`src/rtl/uart_rx_word_packer_if.sv`:
```
// uart_rx_word_packer_if: byte-in / word-out bundle between the UART receiver, the packer and the word consumer
// master drives rx_data/rx_done and observes results; slave is the packer itself.
interface uart_rx_word_packer_if #(parameter int DATA_BYTES = 8);
  logic [7:0] rx_data;
  logic rx_done;
  logic [8*DATA_BYTES-1:0] data_out_64;
  logic data_out_done;
  logic busy;
  logic frame_err;
  logic chk_err;
  modport master(output rx_data, rx_done, input data_out_64, data_out_done, busy, frame_err, chk_err);
  modport slave(input rx_data, rx_done, output data_out_64, data_out_done, busy, frame_err, chk_err);
endinterface

```
`src/rtl/uart_rx_word_packer.sv`:
```
// uart_rx_word_packer: packs received UART bytes MSB-first into a DATA_BYTES word, dropping partial words on inter-byte timeout
// Ports: clk, rst (sync, active-high); bus.rx_data/rx_done in; bus.data_out_64, data_out_done, busy, frame_err, chk_err out.
// Optional macro PACKER_CHECKSUM_EN: expects a trailing XOR checksum byte per word, mismatch pulses chk_err.
module uart_rx_word_packer #(
  parameter int DATA_BYTES = 8,
  parameter int TIMEOUT_CYCLES = 43400
) (
  input logic clk,
  input logic rst,
  uart_rx_word_packer_if.slave bus
);
  localparam int W = 8 * DATA_BYTES;
  localparam int CW = $clog2(DATA_BYTES + 1);
  localparam int TW = $clog2(TIMEOUT_CYCLES + 1);
`ifdef PACKER_CHECKSUM_EN
  typedef enum logic [1:0] {IDLE, RECV, CHECK} state_t;
  logic [7:0] xacc;
  logic cerr_q;
`else
  typedef enum logic [1:0] {IDLE, RECV} state_t;
`endif
  state_t state;
  logic [W-1:0] shreg, data_q, next_sh;
  logic [CW-1:0] byte_cnt, next_cnt;
  logic [TW-1:0] timer;
  logic done_q, ferr_q, last, timeout;
  always_comb begin
    next_sh = ((state == IDLE) ? '0 : (shreg << 8)) | W'(bus.rx_data);
    next_cnt = (state == IDLE) ? CW'(1) : byte_cnt + 1'b1;
    last = next_cnt == CW'(DATA_BYTES);
    timeout = timer == TW'(TIMEOUT_CYCLES - 1);
  end
  always_ff @(posedge clk) begin
    if (rst) begin
      state <= IDLE;
      shreg <= '0;
      byte_cnt <= '0;
      timer <= '0;
      data_q <= '0;
      done_q <= 1'b0;
      ferr_q <= 1'b0;
`ifdef PACKER_CHECKSUM_EN
      xacc <= '0;
      cerr_q <= 1'b0;
`endif
    end else begin
      done_q <= 1'b0;
      ferr_q <= 1'b0;
`ifdef PACKER_CHECKSUM_EN
      cerr_q <= 1'b0;
`endif
      if (bus.rx_done) begin
        timer <= '0;
`ifdef PACKER_CHECKSUM_EN
        if (state == CHECK) begin
          state <= IDLE;
          byte_cnt <= '0;
          if (bus.rx_data == xacc) begin
            data_q <= shreg;
            done_q <= 1'b1;
          end else cerr_q <= 1'b1;
        end else begin
          shreg <= next_sh;
          xacc <= ((state == IDLE) ? 8'h00 : xacc) ^ bus.rx_data;
          state <= last ? CHECK : RECV;
          byte_cnt <= last ? '0 : next_cnt;
        end
`else
        shreg <= next_sh;
        if (last) begin
          data_q <= next_sh;
          done_q <= 1'b1;
          state <= IDLE;
          byte_cnt <= '0;
        end else begin
          state <= RECV;
          byte_cnt <= next_cnt;
        end
`endif
      end else if (state != IDLE) begin
        if (timeout) begin
          state <= IDLE;
          ferr_q <= 1'b1;
          byte_cnt <= '0;
          timer <= '0;
        end else timer <= timer + 1'b1;
      end
    end
  end
  assign bus.data_out_64 = data_q;
  assign bus.data_out_done = done_q;
  assign bus.frame_err = ferr_q;
  assign bus.busy = state != IDLE;
`ifdef PACKER_CHECKSUM_EN
  assign bus.chk_err = cerr_q;
`else
  assign bus.chk_err = 1'b0;
`endif
endmodule

```
`src/flat_wrapper.sv`:
```
// flat-port wrapper written by rule: the top's interface ports become plain ports
module uart_rx_word_packer_flat 
#(
  parameter int DATA_BYTES = 8,
  parameter int TIMEOUT_CYCLES = 43400
)
  (clk, rst, bus_rx_data, bus_rx_done, bus_data_out_64, bus_data_out_done, bus_busy, bus_frame_err, bus_chk_err);
  uart_rx_word_packer_if #(.DATA_BYTES(DATA_BYTES)) bus_i ();
  input logic clk;
  input logic rst;
  input wire logic [$bits(bus_i.rx_data)-1:0] bus_rx_data;
  input wire logic [$bits(bus_i.rx_done)-1:0] bus_rx_done;
  output wire logic [$bits(bus_i.data_out_64)-1:0] bus_data_out_64;
  output wire logic [$bits(bus_i.data_out_done)-1:0] bus_data_out_done;
  output wire logic [$bits(bus_i.busy)-1:0] bus_busy;
  output wire logic [$bits(bus_i.frame_err)-1:0] bus_frame_err;
  output wire logic [$bits(bus_i.chk_err)-1:0] bus_chk_err;
  assign bus_i.rx_data = bus_rx_data;
  assign bus_i.rx_done = bus_rx_done;
  assign bus_data_out_64 = bus_i.data_out_64;
  assign bus_data_out_done = bus_i.data_out_done;
  assign bus_busy = bus_i.busy;
  assign bus_frame_err = bus_i.frame_err;
  assign bus_chk_err = bus_i.chk_err;
  uart_rx_word_packer #(.DATA_BYTES(DATA_BYTES), .TIMEOUT_CYCLES(TIMEOUT_CYCLES)) u_core (.clk(clk), .rst(rst), .bus(bus_i));
endmodule
```
`config.mk`:
```
export PLATFORM = ihp-sg13g2
export DESIGN_NAME = uart_rx_word_packer_flat
export DESIGN_NICKNAME = d
export VERILOG_FILES = /design/src/rtl/uart_rx_word_packer_if.sv /design/src/rtl/uart_rx_word_packer.sv /design/src/flat_wrapper.sv
export SDC_FILE = /design/constraint.sdc
export NUM_CORES = 1
export LEC_CHECK = 0
export BUFFER_PORTS_ARGS = -buffer_cell sg13g2_buf_4
export CAP_MARGIN = 5
export CORE_UTILIZATION = 51
export DETAILED_ROUTE_END_ITERATION = 7
export PLACE_DENSITY_LB_ADDON = 0.05
export RECOVER_POWER = 100
export SYNTH_ARGS = -nofsm -noshare
export SYNTH_HDL_FRONTEND = slang
export SYNTH_SLANG_ARGS = --single-unit
```
`constraint.sdc`:
```
create_clock -name clk -period 0.93 [get_ports clk]
set_input_delay 0.0465 -clock clk [delete_from_list [all_inputs] [get_ports clk]]
set_output_delay 0.0465 -clock clk [all_outputs]
set_load 0.01 [all_outputs]
```
`ihp-sg13g2_excerpts/config.mk`:
```
# Excerpt of ihp-sg13g2/config.mk
# A value set with ?= is a default, which the design's own settings replace.
export DONT_USE_CELLS += \
sg13g2_lgcp_1 \
sg13g2_sighold \
sg13g2_slgcp_1 \
sg13g2_dfrbp_2
export IO_PLACER_V ?= Metal2
export IO_PLACER_H ?= Metal3
export MIN_ROUTING_LAYER    ?= Metal2
export MAX_ROUTING_LAYER    ?= Metal5
```
`ihp-sg13g2_excerpts/tech.lef`:
```
# Excerpt of ihp-sg13g2/lef/sg13g2_tech.lef
LAYER Metal1
  TYPE ROUTING ;
  DIRECTION HORIZONTAL ;
  PITCH 0.42 ;
  WIDTH 0.16 ;
END Metal1
LAYER Metal2
  TYPE ROUTING ;
  DIRECTION VERTICAL ;
  PITCH 0.48 ;
  WIDTH 0.20 ;
END Metal2
LAYER Metal3
  TYPE ROUTING ;
  DIRECTION HORIZONTAL ;
  PITCH 0.42 ;
  WIDTH 0.20 ;
END Metal3
LAYER Metal4
  TYPE ROUTING ;
  DIRECTION VERTICAL ;
  PITCH 0.48 ;
  WIDTH 0.20 ;
END Metal4
LAYER Metal5
  TYPE ROUTING ;
  DIRECTION HORIZONTAL ;
  PITCH 0.42 ;
  WIDTH 0.20 ;
END Metal5
# Excerpt of ihp-sg13g2/lef/sg13g2_stdcell.lef
SITE CoreSite
  CLASS CORE ;
  SIZE 0.48 BY 3.78 ;
END CoreSite
```
`ihp-sg13g2_excerpts/setRC.tcl`:
```
# Excerpt of ihp-sg13g2/setRC.tcl
# Resistance in kohm and capacitance in pF, per um of wire. Final timing uses extracted values instead.
set_layer_rc -layer Metal2 -resistance 2.53519E-03 -capacitance 1.69121E-04
set_layer_rc -layer Metal3 -resistance 1.54329E-03 -capacitance 1.82832E-04
set_layer_rc -layer Metal4 -resistance 6.31424E-04 -capacitance 1.66454E-04
set_layer_rc -layer Metal5 -resistance 6.84051E-04 -capacitance 8.57431E-05
set_wire_rc -signal -resistance 2.07259E-03 -capacitance 1.73072E-04
set_wire_rc -clock -resistance 2.48603E-03 -capacitance 1.44812E-04
```
`ihp-sg13g2_excerpts/cells.lib`:
```
/* An excerpt, not the whole library; the values are those that the flow read. It holds, for a
   selection of cell families, the type with the most instances after synthesis of the first run.
   Some cells of the worst setup path after synthesis of the first run are included. Some of that
   path's arcs have their delay table, with only the index points near the path's slews and loads.
   Everything else is left out. */
/* ihp-sg13g2/lib/sg13g2_stdcell_typ_1p20V_25C.lib */
library (sg13g2_stdcell_typ_1p20V_25C) {
  delay_model : table_lookup;
  capacitive_load_unit (1,pf);
  leakage_power_unit : "1pW";
  time_unit : "1ns";
  voltage_unit : "1V";
  nom_temperature : 25;
  nom_voltage : 1.2;
  operating_conditions (sg13g2_stdcell_typ_1p20V_25C) {
    process : 1;
    temperature : 25;
    voltage : 1.2;
  }
  lu_table_template (TIMING_DELAY_7x7ds1) {
    variable_1 : input_net_transition;
    variable_2 : total_output_net_capacitance;
  }
  cell (sg13g2_a21oi_1) {
    area : 9.072;
    cell_leakage_power : 114.477;
    pin (Y) {
      direction : "output";
      function : "!((A1*A2)+B1)";
    }
    pin (A1) {
      direction : "input";
      capacitance : 0.00301392;
    }
    pin (A2) {
      direction : "input";
      capacitance : 0.00304949;
    }
    pin (B1) {
      direction : "input";
      capacitance : 0.00287829;
    }
  }
  cell (sg13g2_and2_1) {
    area : 9.072;
    pin (X) {
      direction : "output";
      function : "(A*B)";
      timing () {
        related_pin : "B";
        timing_sense : positive_unate;
        timing_type : combinational;
        cell_rise (TIMING_DELAY_7x7ds1) {
          index_1 ("0.0186, 0.0966");
          index_2 ("0.001, 0.0234, 0.039");
          values ( \
            "0.0708644, 0.139707, 0.183297", \
            "0.101782, 0.171414, 0.21506" \
          );
        }
      }
    }
    pin (A) {
      direction : "input";
      capacitance : 0.00254256;
    }
    pin (B) {
      direction : "input";
      capacitance : 0.00253612;
    }
  }
  cell (sg13g2_buf_4) {
    area : 14.5152;
    pin (X) {
      direction : "output";
      function : "A";
      timing () {
        related_pin : "A";
        timing_sense : positive_unate;
        timing_type : combinational;
        cell_fall (TIMING_DELAY_7x7ds1) {
          index_1 ("0.0186, 0.0966");
          index_2 ("0.001, 0.0936");
          values ( \
            "0.0624446, 0.126646", \
            "0.0998451, 0.165055" \
          );
        }
      }
    }
    pin (A) {
      direction : "input";
      capacitance : 0.00370215;
    }
  }
  cell (sg13g2_dfrbpq_1) {
    area : 48.9888;
    cell_leakage_power : 510.516;
    pin (Q) {
      direction : "output";
      function : "IQ";
      timing () {
        related_pin : "CLK";
        timing_sense : non_unate;
        timing_type : rising_edge;
        cell_rise (TIMING_DELAY_7x7ds1) {
          index_1 ("0.0186, 0.0966");
          index_2 ("0.0234, 0.039");
          values ( \
            "0.221556, 0.264872", \
            "0.259702, 0.303134" \
          );
        }
      }
    }
    pin (CLK) {
      direction : "input";
      capacitance : 0.00276968;
    }
    pin (D) {
      direction : "input";
      capacitance : 0.00141962;
    }
    pin (RESET_B) {
      direction : "input";
      capacitance : 0.00508666;
    }
    ff (IQ,IQN) {
      clear : "RESET_B'";
      clocked_on : "CLK";
      next_state : "D";
    }
  }
  cell (sg13g2_inv_1) {
    area : 5.4432;
    cell_leakage_power : 63.0032;
    pin (Y) {
      direction : "output";
      function : "!(A)";
    }
    pin (A) {
      direction : "input";
      capacitance : 0.00286745;
    }
  }
  cell (sg13g2_nand2_1) {
    area : 7.2576;
    cell_leakage_power : 81.2456;
    pin (Y) {
      direction : "output";
      function : "!(A*B)";
    }
    pin (A) {
      direction : "input";
      capacitance : 0.00288593;
    }
    pin (B) {
      direction : "input";
      capacitance : 0.00297812;
    }
  }
  cell (sg13g2_nand4_1) {
    area : 10.8864;
    pin (Y) {
      direction : "output";
      function : "!(A*B*C*D)";
      timing () {
        related_pin : "A";
        timing_sense : negative_unate;
        timing_type : combinational;
        cell_fall (TIMING_DELAY_7x7ds1) {
          index_1 ("0.0186, 0.0966");
          index_2 ("0.001, 0.0234, 0.039");
          values ( \
            "0.0571422, 0.23621, 0.358715", \
            "0.0832838, 0.269501, 0.392465" \
          );
        }
      }
    }
    pin (A) {
      direction : "input";
      capacitance : 0.00287103;
    }
    pin (B) {
      direction : "input";
      capacitance : 0.00301034;
    }
    pin (C) {
      direction : "input";
      capacitance : 0.00302907;
    }
    pin (D) {
      direction : "input";
      capacitance : 0.00299934;
    }
  }
  cell (sg13g2_nor4_2) {
    area : 21.7728;
    pin (Y) {
      direction : "output";
      function : "!(A+B+C+D)";
      timing () {
        related_pin : "A";
        timing_sense : negative_unate;
        timing_type : combinational;
        cell_rise (TIMING_DELAY_7x7ds1) {
          index_1 ("0.0186, 0.0966, 0.174");
          index_2 ("0.001, 0.0468, 0.078");
          values ( \
            "0.111204, 0.386114, 0.570494", \
            "0.13666, 0.41212, 0.597162", \
            "0.153314, 0.431654, 0.616906" \
          );
        }
      }
    }
    pin (A) {
      direction : "input";
      capacitance : 0.00575888;
    }
    pin (B) {
      direction : "input";
      capacitance : 0.00571716;
    }
    pin (C) {
      direction : "input";
      capacitance : 0.00567206;
    }
    pin (D) {
      direction : "input";
      capacitance : 0.00553397;
    }
  }
}
```
The excerpt's cells in the synthesized netlist of the first run
{"cell": "nand2_1", "n": 148, "total_area_um2": 1074.1}
{"cell": "dfrbpq_1", "n": 143, "total_area_um2": 7005.4}
{"cell": "a21oi_1", "n": 72, "total_area_um2": 653.2}
{"cell": "inv_1", "n": 50, "total_area_um2": 272.2}
{"cell": "buf_4", "n": 5, "total_area_um2": 72.6}
{"cell": "nand4_1", "n": 5, "total_area_um2": 54.4}
{"cell": "and2_1", "n": 3, "total_area_um2": 27.2}
{"cell": "nor4_2", "n": 2, "total_area_um2": 43.5}
{"cell": "types not in the excerpt (23)", "n": 170, "total_area_um2": 1848.9}
{"cell": "all cells", "n": 598, "total_area_um2": 11051.5}

Worst setup path after synthesis of the first run, arc by arc
No wires, ideal clock.
{"block": "synth_path_start", "path_type": "register to register", "launch_clock_arrival_ns": 0.0000}
{"cell": "dfrbpq_1", "pins": "CLK -> Q", "edge_in_out": "rise -> rise", "input_slew_ns": 0.0000, "load_pF": 0.0273, "cell_delay_ns": 0.2234}
{"cell": "buf_16", "pins": "A -> X", "edge_in_out": "rise -> rise", "input_slew_ns": 0.1189, "load_pF": 0.0257, "cell_delay_ns": 0.1057}
{"cell": "nand4_1", "pins": "A -> Y", "edge_in_out": "rise -> fall", "input_slew_ns": 0.0252, "load_pF": 0.0036, "cell_delay_ns": 0.0798}
{"cell": "buf_4", "pins": "A -> X", "edge_in_out": "fall -> fall", "input_slew_ns": 0.0831, "load_pF": 0.0298, "cell_delay_ns": 0.1136}
{"cell": "nor4_2", "pins": "A -> Y", "edge_in_out": "fall -> rise", "input_slew_ns": 0.0391, "load_pF": 0.0151, "cell_delay_ns": 0.2027}
{"cell": "buf_8", "pins": "A -> X", "edge_in_out": "rise -> rise", "input_slew_ns": 0.1934, "load_pF": 0.0315, "cell_delay_ns": 0.1353}
{"cell": "and2_1", "pins": "B -> X", "edge_in_out": "rise -> rise", "input_slew_ns": 0.0370, "load_pF": 0.0014, "cell_delay_ns": 0.0794}
{"block": "synth_path_end", "arrival_ns": 0.9398, "t_required_ns": 0.8129, "slack_ns": -0.1269}

==> impl_metrics.toml, run 1 <==
[global_routing]
grtUsageTotal = 0.0929
grt_first_pass_wirelength_um = 35700
antenna_found_initial = 0
grt_max_degree = 17
grt_pass1_vias = 5301
grt_overflow = 0

[floorplanning]
fp.coreArea_um2 = 21100
top_level_ports = 79
taps = 0
std_cell_rows = 38
die_area_um2 = 33200
fp.dieH_um = 182
die_x_um = 182
start_util = 0.524

[synthesis]
synth_top_area_frac = 0.634
yosysMostFrequentCell = "nand2_1"
ys_ff_latch = 143
avgSynthCellArea_um2 = 18.5
synthTopCellsByCount = "nand2_1 (148), dfrbpq_1 (143), a21oi_1 (72), inv_1 (50), a22oi_1 (48)"
yosysWarnings = 1
synth_cell_types = 31
synth_cells = 598
synth_area_leaders = "dfrbpq_1 (63%), nand2_1 (9.7%), a21oi_1 (5.9%), a22oi_1 (4.7%), inv_1 (2.5%)"
netlist_area_um2 = 11100
synthDominantAreaCellType = "dfrbpq_1"
ys.flop_type = "dfrbpq_1"
yosysSeqAreaShare = 0.634

[placed_design]
globalplace.congestion = 0.507
place_ws_ns = -0.176
dp_cells = 879
port_buffers = 77
placed_area_um2 = 13700
dp_hpwl_um = 16100

[clocking]
h-tree-depth = 5
tritoncts = "built"
cts_root_buf = "buf_8"
cts_buffer_depth = 3
clkTransAtPathRegs_ns = 0.03
clk_latency_ns = 0.37
cts_sinks = 143
cts_buffers = 49

[pwr]
intPower_mw = 13.7
p_sw_frac = 0.153
clkPwrFrac = 0.456
vdd_drop_max_mv = 17.6
combPwrFrac = 0.023
p_seq_frac = 0.521
power.switching_mw = 2.46
cellLeakagePower_nw = 417
p_per_area_nw_per_um2 = 961
p_total_mw = 16.1

[timing]
tightest_slew_ns = 0.232
hold_viol = 0
drv_fanout = 1
fmax_mhz = 908
fin_crit_ns = 1.10
rsz0062_at_grt = "true"
finalSetupViolCount = 115
tns_ns = -10.71
max-slew-margin-rel = 0.907
holdWs_ns = 0.185
min_period_over_period = 1.18
slew_violations = 0
fin_ws_ns = -0.172
finClkSkew_ns = 0.0111

[critical_path]
path_max_fanout = 8
r2r-end = "u_core.bus.data_out_64[30]"
r2r_slack_ns = -0.17
critical_path_class = "reg2reg"
crit_arrival_ns = 1.34
cp-end-kind = "register"
cp_data_required_time_ns = 1.17
start_kind = "register"
r2r_cells = 8
r2r-start = "u_core.byte_cnt[2]"

[route]
vias = 5106
drc = 0
drt-metal2-wl_um = 13000
wl_metal4_um = 696
routed_wl_um = 23200
metal3WireLength_um = 9490
initialDrtViolationCount = 279
ant_nets = 0
routedWlPerCell_um = 24.0
drt_pre_antenna_iters = 4
viasPerCell = 5.27
highest_layer = "Metal4"

[final_layout]
layout.nets = 967
fin_util = 0.796
seq_area_um2 = 7010
num_antenna_cells = 0
instances_no_fill = 969
fin_area_um2 = 16800
area_delta_synth_final_pct = 51.9
multi_input_area_um2 = 3830
nFillCells = 801
drive_above_1_share = 0.284

[hold_path]
worstHoldStart = "bus_rx_done"
hold_end = "u_core.shreg[42]"
hp-class = "in2reg"
holdPathStages = 7

[outcome]
violations = "fanout limit, setup timing"
status = "finished, violations left"

[job]
drv_cap = 0
repair_timing:
action / 4_1_cts / 5_1_grt
endpoints found under the setup margin: 99 / 128
setup buffers: 8 / 8
resized for setup: 131 / 90
pin swaps: 39 / 40
hold buffers: 10 / 0
endpoints found under the hold margin: 18 / 0
routing by layer:
metal	global-route usage	up-vias
Metal1	-	2685
Metal2	0.248	2317
Metal3	0.136	104
Metal4	0.000675	0
Metal5	0	-
registers in the layout (all words and copies together) (netlist names):
name                      count
u_core.shreg                 56
u_core.state                  1
u_core.bus.frame_err          1
u_core.byte_cnt               4
u_core.bus.data_out_done      1
u_core.timer                 16
u_core.bus.data_out_64       64
worst max-delay path by stage:
stage	to	from	cells past startpoint	slack, ns
3_3_place_gp	u_core.bus.data_out_64[13]	u_core.byte_cnt[2]	6	-0.13
6_report	u_core.bus.data_out_64[30]	u_core.byte_cnt[2]	8	-0.17
2_1_floorplan	u_core.bus.frame_err	u_core.state[0]	6	-0.03
5_1_grt	u_core.bus.data_out_64[54]	u_core.byte_cnt[0]	8	-0.25
4_1_cts	u_core.bus.data_out_64[54]	u_core.byte_cnt[1]	7	-0.09
3_5_place_dp	u_core.bus.data_out_64[0]	u_core.byte_cnt[2]	6	-0.18
critical path: stages (launching register included):
cell and delay, ns:
dfrbpq_1 0.18, nand3_1 0.12, buf_1 0.10, nor3_2 0.16, buf_8 0.15, buf_16 0.08
buf_2 0.07, nand2_2 0.05, a21oi_2 0.07
cell type report:
class,instances,area share
Multi-Input combinational cell,355,0.228
Clock buffer,49,0.0896
Tie cell,144,0.0623
Timing Repair Buffer,213,0.181
Sequential cell,143,0.417
Inverter,50,0.0162
Clock inverter,15,0.00486
cells in the final DEF, fill, tap and decap left out, types with 32 or more instances in the layout:
| cell | n |
|---|---|
| dfrbpq_1 | 142 |
| buf_8 | 53 |
| buf_16 | 32 |
| inv_1 | 65 |
| a22oi_1 | 48 |
| nand2_1 | 61 |
| tiehi | 143 |
| dlygate4sd1_1 | 37 |
| a21oi_2 | 50 |
| buf_1 | 86 |
| nand2_2 | 87 |
kinds of logic (layout without fill, tap and decap cells):
logic type / count (synthesis) / count (layout) / synth area share
other cells: 2 / 144 / 0.00131
xor+xnor: 14 / 14 / 0.0184
simple gates: 212 / 212 / 0.153
compound gates: 128 / 128 / 0.113
buf+inv: 98 / 327 / 0.0786
mux: 1 / 1 / 0.00164
flops: 143 / 143 / 0.634
power by group through the flow:
| stage | Sequential [mW] | Clock (mW) | Combinational (mW) |
|---|---|---|---|
| 6_report | 8.40 | 7.35 | 0.372 |
| 5_1_grt | 8.40 | 7.74 | 0.412 |
| 4_1_cts | 8.40 | 7.40 | 0.333 |
| 3_5_place_dp | 8.46 | 0 | 0.295 |
| 3_3_place_gp | 8.46 | 0 | 0.290 |
| 2_1_floorplan | 8.46 | 0 | 0.182 |
(Power assumes the default switching activity.)
==> inputs of run 2 (changes only) <==
Settings changed: CORE_ASPECT_RATIO set to 0.8, CORE_UTILIZATION 51 to 53, CTS_BUF_LIST set to sg13g2_buf_8.
==> impl_metrics.toml, run 2 (same netlist as run 1, synthesis figures left out) <==
[clocking]
h-tree-depth = 5
cts_sinks = 143
cts_root_buf = "buf_8"
clk_latency_ns = 0.30
tritoncts = "built"
cts_buffer_depth = 3
clkTransAtPathRegs_ns = 0.03
cts_buffers = 49

[critical_path]
cp_data_required_time_ns = 1.10
start_kind = "register"
crit_arrival_ns = 1.26
critical_path_class = "reg2reg"
path_max_fanout = 7
r2r_slack_ns = -0.16
r2r_cells = 6
r2r-end = "u_core.timer[14]"
cp-end-kind = "register"
crit_path_start = "u_core.timer[2]"
r2r-start = "u_core.timer[2]"

[final_layout]
fin_util = 0.795
drive_above_1_share = 0.230
final_cell_mix = "tiehi (143), dfrbpq_1 (138), nand2_1 (105), buf_1 (81), buf_8 (72)"
largest_register_ffs = 64
area_delta_synth_final_pct = 44.2
fin_area_um2 = 15900
final_common_cell = "tiehi"
num_antenna_cells = 0
layout.nets = 969

[outcome]
status = "finished, violations left"
violations = "fanout limit, setup timing"

[timing]
rsz0062_at_grt = "true"
finalSetupViolCount = 84
tightest_slew_ns = 0.228
fmax_mhz = 916
fin_ws_ns = -0.161
max-slew-margin-rel = 0.909
drv_fanout = 1
holdWs_ns = 0.0601
hold_viol = 0
min_period_over_period = 1.17
slew_violations = 0
fin_crit_ns = 1.09
finClkSkew_ns = 0.00808

[floorplanning]
top_level_ports = 79
taps = 0
start_util = 0.551
die_x_um = 196
fp.dieH_um = 164
die_area_um2 = 32300
fp.coreArea_um2 = 20100
std_cell_rows = 33

[route]
routed_wl_um = 22000
drc = 0
vias = 5028
metal3WireLength_um = 9430
routedWlPerCell_um = 22.7
ant_nets = 0
initialDrtViolationCount = 250
drt_pre_antenna_iters = 4
drt-metal2-wl_um = 12100
viasPerCell = 5.18
wl_metal4_um = 466

[global_routing]
grt_first_pass_wirelength_um = 33700
grt_overflow = 0
grt_pass1_vias = 5198
antenna_found_initial = 0
grtUsageTotal = 0.0897
grt_max_degree = 17

[hold_path]
hold_end = "u_core.shreg[3]"
hp-class = "in2reg"
holdPathStages = 3
worstHoldStart = "rst"

[placed_design]
globalplace.congestion = 0.486
placed_area_um2 = 13700
port_buffers = 77
dp_hpwl_um = 15400

[pwr]
p_total_mw = 14.6
vdd_drop_max_mv = 11.0
p_per_area_nw_per_um2 = 916
cellLeakagePower_nw = 376

[job]
drv_cap = 0
run 2: cell count changes in the layout (fill, tap and decap cells not counted), moves of 14 or more:
cell | previous run | this run
a21oi_1 | 22 | 36
a21oi_2 | 50 | 36
buf_16 | 32 | 4
buf_8 | 53 | 72
dlygate4sd1_1 | 37 | 0
dlygate4sd2_1 | 5 | 55
nand2_1 | 61 | 105
nand2_2 | 87 | 43
run 2: what timing repair did:
item	4_1_cts	5_1_grt
hold buffers	8	0
setup endpoints to repair	103	130
pin swaps	46	32
cloned	0	0
endpoints found under the hold margin	16	0
setup buffers	13	14
resized for setup	56	87
run 2: per-stage QoR:
step,instances,setup TNS (ns),setup WS [ns]
2_1_floorplan,740,-0.654,-0.0324
3_3_place_gp,873,-7.36,-0.146
3_5_place_dp,873,-7.53,-0.134
4_1_cts,958,-6.22,-0.104
5_1_grt,971,-15.87,-0.210
6_report,971,-10.32,-0.161
run 2: layout make-up:
class | instances | area, um^2
Clock buffer | 49 | 1160
Tie cell | 144 | 1050
Timing Repair Buffer | 215 | 2740
Fill cell | 790 | 4120
Inverter | 50 | 272
Multi-Input combinational cell | 355 | 3630
Sequential cell | 143 | 7010
Clock inverter | 15 | 81.6
run 2: where the power goes:
part | switching [mW] | internal, mW | total, mW
Sequential | 0.0223 | 8.38 | 8.40
Clock | 1.96 | 3.90 | 5.86
Combinational | 0.217 | 0.129 | 0.346
Total | 2.20 | 12.4 | 14.6
run 2: layer usage:
layer	global-route usage	vias up	share of wire
Metal1	-	2691	-
Metal3	0.143	84	0.43
Metal4	0	0	0.021
Metal2	0.225	2253	0.55
Metal5	0	-	0
run 2: how the worst max path moves through the flow:
| stage | endpoint | cells after the start |
|---|---|---|
| 4_1_cts | u_core.bus.data_out_64[19] | 7 |
| 6_report | u_core.timer[14] | 6 |
| 3_5_place_dp | u_core.bus.data_out_64[39] | 7 |
| 5_1_grt | u_core.timer[14] | 6 |
| 2_1_floorplan | u_core.bus.frame_err | 6 |
| 3_3_place_gp | u_core.bus.data_out_64[22] | 7 |
run 2: critical path: stages, from the launching register on:
cell and delay [ns]:
dfrbpq_1 0.19, nand4_1 0.17, buf_4 0.14, nor4_2 0.20
buf_1 0.13, xnor2_1 0.09, nor2_1 0.04
==> inputs of run 3 (changes only) <==
Settings changed: ABC_AREA set to 1, BUFFER_PORTS_ARGS -buffer_cell sg13g2_buf_4 to -buffer_cell sg13g2_buf_2.
==> impl_metrics.toml, run 3 <==
[outcome]
status = "finished, violations left"
violations = "fanout limit, setup timing"

[final_layout]
drive_above_1_share = 0.235
fin_util = 0.804
area_delta_synth_final_pct = 46.2
layout.nets = 981
final_common_cell = "tiehi"
num_antenna_cells = 0
largest_register_ffs = 64
final_cell_mix = "tiehi (143), dfrbpq_1 (138), buf_1 (132), inv_1 (92), o21ai_1 (81)"
instances_no_fill = 983

[route]
ant_nets = 0
metal3WireLength_um = 8920
drc = 0
routedWlPerCell_um = 22.1
routed_wl_um = 21800
viasPerCell = 5.08
vias = 4991
drt-metal2-wl_um = 12200
wl_metal4_um = 621
drt_pre_antenna_iters = 4
initialDrtViolationCount = 225

[synthesis]
synth_mux_area_frac = 0
synthXorXnorAreaFrac = 0.00132
ys_ff_latch = 143
synthDominantAreaCellType = "dfrbpq_1"
synth_cell_types = 28
ys.flop_type = "dfrbpq_1"
synth_compound_area_frac = 0.122
synthTopCellsByCount = "dfrbpq_1 (143), nand2_1 (91), inv_1 (82), o21ai_1 (81), a21o_1 (42)"
yosysMostFrequentCell = "dfrbpq_1"
synth_cells = 590
synth_area_leaders = "dfrbpq_1 (64%), o21ai_1 (6.7%), nand2_1 (6.0%), a21o_1 (4.8%), nor3_2 (4.7%)"
netlist_area_um2 = 11000
synth_top_area_frac = 0.635
yosysSeqAreaShare = 0.635
yosys.area_share.simple = 0.167
avgSynthCellArea_um2 = 18.7
yosysWarnings = 1
synth_comb_area_leader = "simple AND/OR/NAND/NOR gates"

[clocking]
tritoncts = "built"
clk_latency_ns = 0.30
cts_buffers = 49
cts_buffer_depth = 3
cts_sinks = 143
h-tree-depth = 5
clkTransAtPathRegs_ns = 0.03
cts_root_buf = "buf_8"

[pwr]
cellLeakagePower_nw = 372
p_per_area_nw_per_um2 = 920
vdd_drop_max_mv = 24.5

[job]
drv_cap = 0

[critical_path]
critical_path_class = "reg2reg"
crit_arrival_ns = 1.36
start_kind = "register"
path_max_fanout = 8
cp-end-kind = "register"
cp_data_required_time_ns = 1.11

[floorplanning]
top_level_ports = 79
fp.dieH_um = 164
start_util = 0.550
die_area_um2 = 32200
std_cell_rows = 33
taps = 0
fp.coreArea_um2 = 20100
die_x_um = 196

[placed_design]
dp_hpwl_um = 15000
globalplace.congestion = 0.491
dp_cells = 880
port_buffers = 77

[timing]
fmax_mhz = 848
hold_viol = 0
finalSetupViolCount = 129
fin_ws_ns = -0.250
rsz0062_at_grt = "true"
fin_crit_ns = 1.18
drv_fanout = 1
max-slew-margin-rel = 0.927
tightest_slew_ns = 0.182
finClkSkew_ns = 0.00602
min_period_over_period = 1.27
slew_violations = 0

[global_routing]
antenna_found_initial = 0
grtUsageTotal = 0.0910
grt_max_degree = 17
grt_first_pass_wirelength_um = 33700
grt_overflow = 0
grt_pass1_vias = 5268

[hold_path]
hp-class = "in2reg"
run 3: repair_timing:
| action | in CTS | in global routing |
|---|---|---|
| setup buffers | 25 | 15 |
| setup endpoints to repair | 84 | 135 |
| hold endpoints to repair | 18 | 1 |
| hold buffers | 9 | 1 |
| gates resized for setup | 87 | 60 |
| pin swaps | 15 | 46 |
run 3: final timing paths:
kind	to	start	depth (start not counted)	slack, ns
worst max-delay path	u_core.bus.data_out_64[30]	u_core.state[0]	9	-0.25
worst min register to register	u_core.bus.data_out_64[56]	u_core.bus.data_out_64[56]	2	0.28
worst min-delay path	u_core.byte_cnt[0]	bus_rx_done	5	0.13
worst max register to register	u_core.bus.data_out_64[30]	u_core.state[0]	9	-0.25
run 3: worst max-delay path: stages (launching register included):
cell and delay (ns):
dfrbpq_2 0.20, nand2_2 0.06, or2_1 0.13, nor3_2 0.10
buf_1 0.11, buf_2 0.08, nor2_2 0.05, buf_8 0.12
buf_8 0.09, a21o_1 0.11
run 3: routing by layer:
layer	track usage	vias up	part of all wire
Metal4	0.00327	0	0.029
Metal5	0	-	0
Metal3	0.136	110	0.41
Metal1	-	2665	-
Metal2	0.238	2216	0.56
run 3: logic make-up (layout without fill, tap and decap cells):
| kind of cell | count (synthesis) | after routing |
|---|---|---|
| AND/OR/NAND/NOR | 197 | 197 |
| flip-flops | 143 | 143 |
| AO/OA/AOI/OAI | 131 | 131 |
| buffers and inverters | 116 | 367 |
| other | 2 | 144 |
| XOR/XNOR | 1 | 1 |
run 3: layout make-up:
type | instances | area, um^2
multi-input combinational | 329 | 3490
clock inverter | 15 | 81.6
inverter | 82 | 470
clock buffer | 49 | 1160
timing repair buffer | 221 | 2870
fill | 781 | 3930
tie | 144 | 1050
sequential | 143 | 7010
run 3: power by group:
part / internal, mW / total [mW] / switching (mW)
logic: 0.246 / 0.532 / 0.286
registers: 8.38 / 8.39 / 0.0144
clock network: 3.90 / 5.92 / 2.02
run 3: per-stage QoR:
step | worst slack [ns] | setup TNS, ns | power, mW | instance area [um^2] | hold slack, ns
final | -0.250 | -18.23 | 14.8 | 16100 | 0.135
after global placement | -0.168 | -9.87 | 8.80 | 13500 | 0.224
after detailed placement | -0.242 | -13.64 | 8.80 | 13500 | 0.225
after floorplan | -0.139 | -7.01 | 8.66 | 12100 | 0.144
after CTS | -0.202 | -10.52 | 14.8 | 15700 | 0.00919
after global routing | -0.313 | -25.64 | 15.3 | 16100 | 0.158
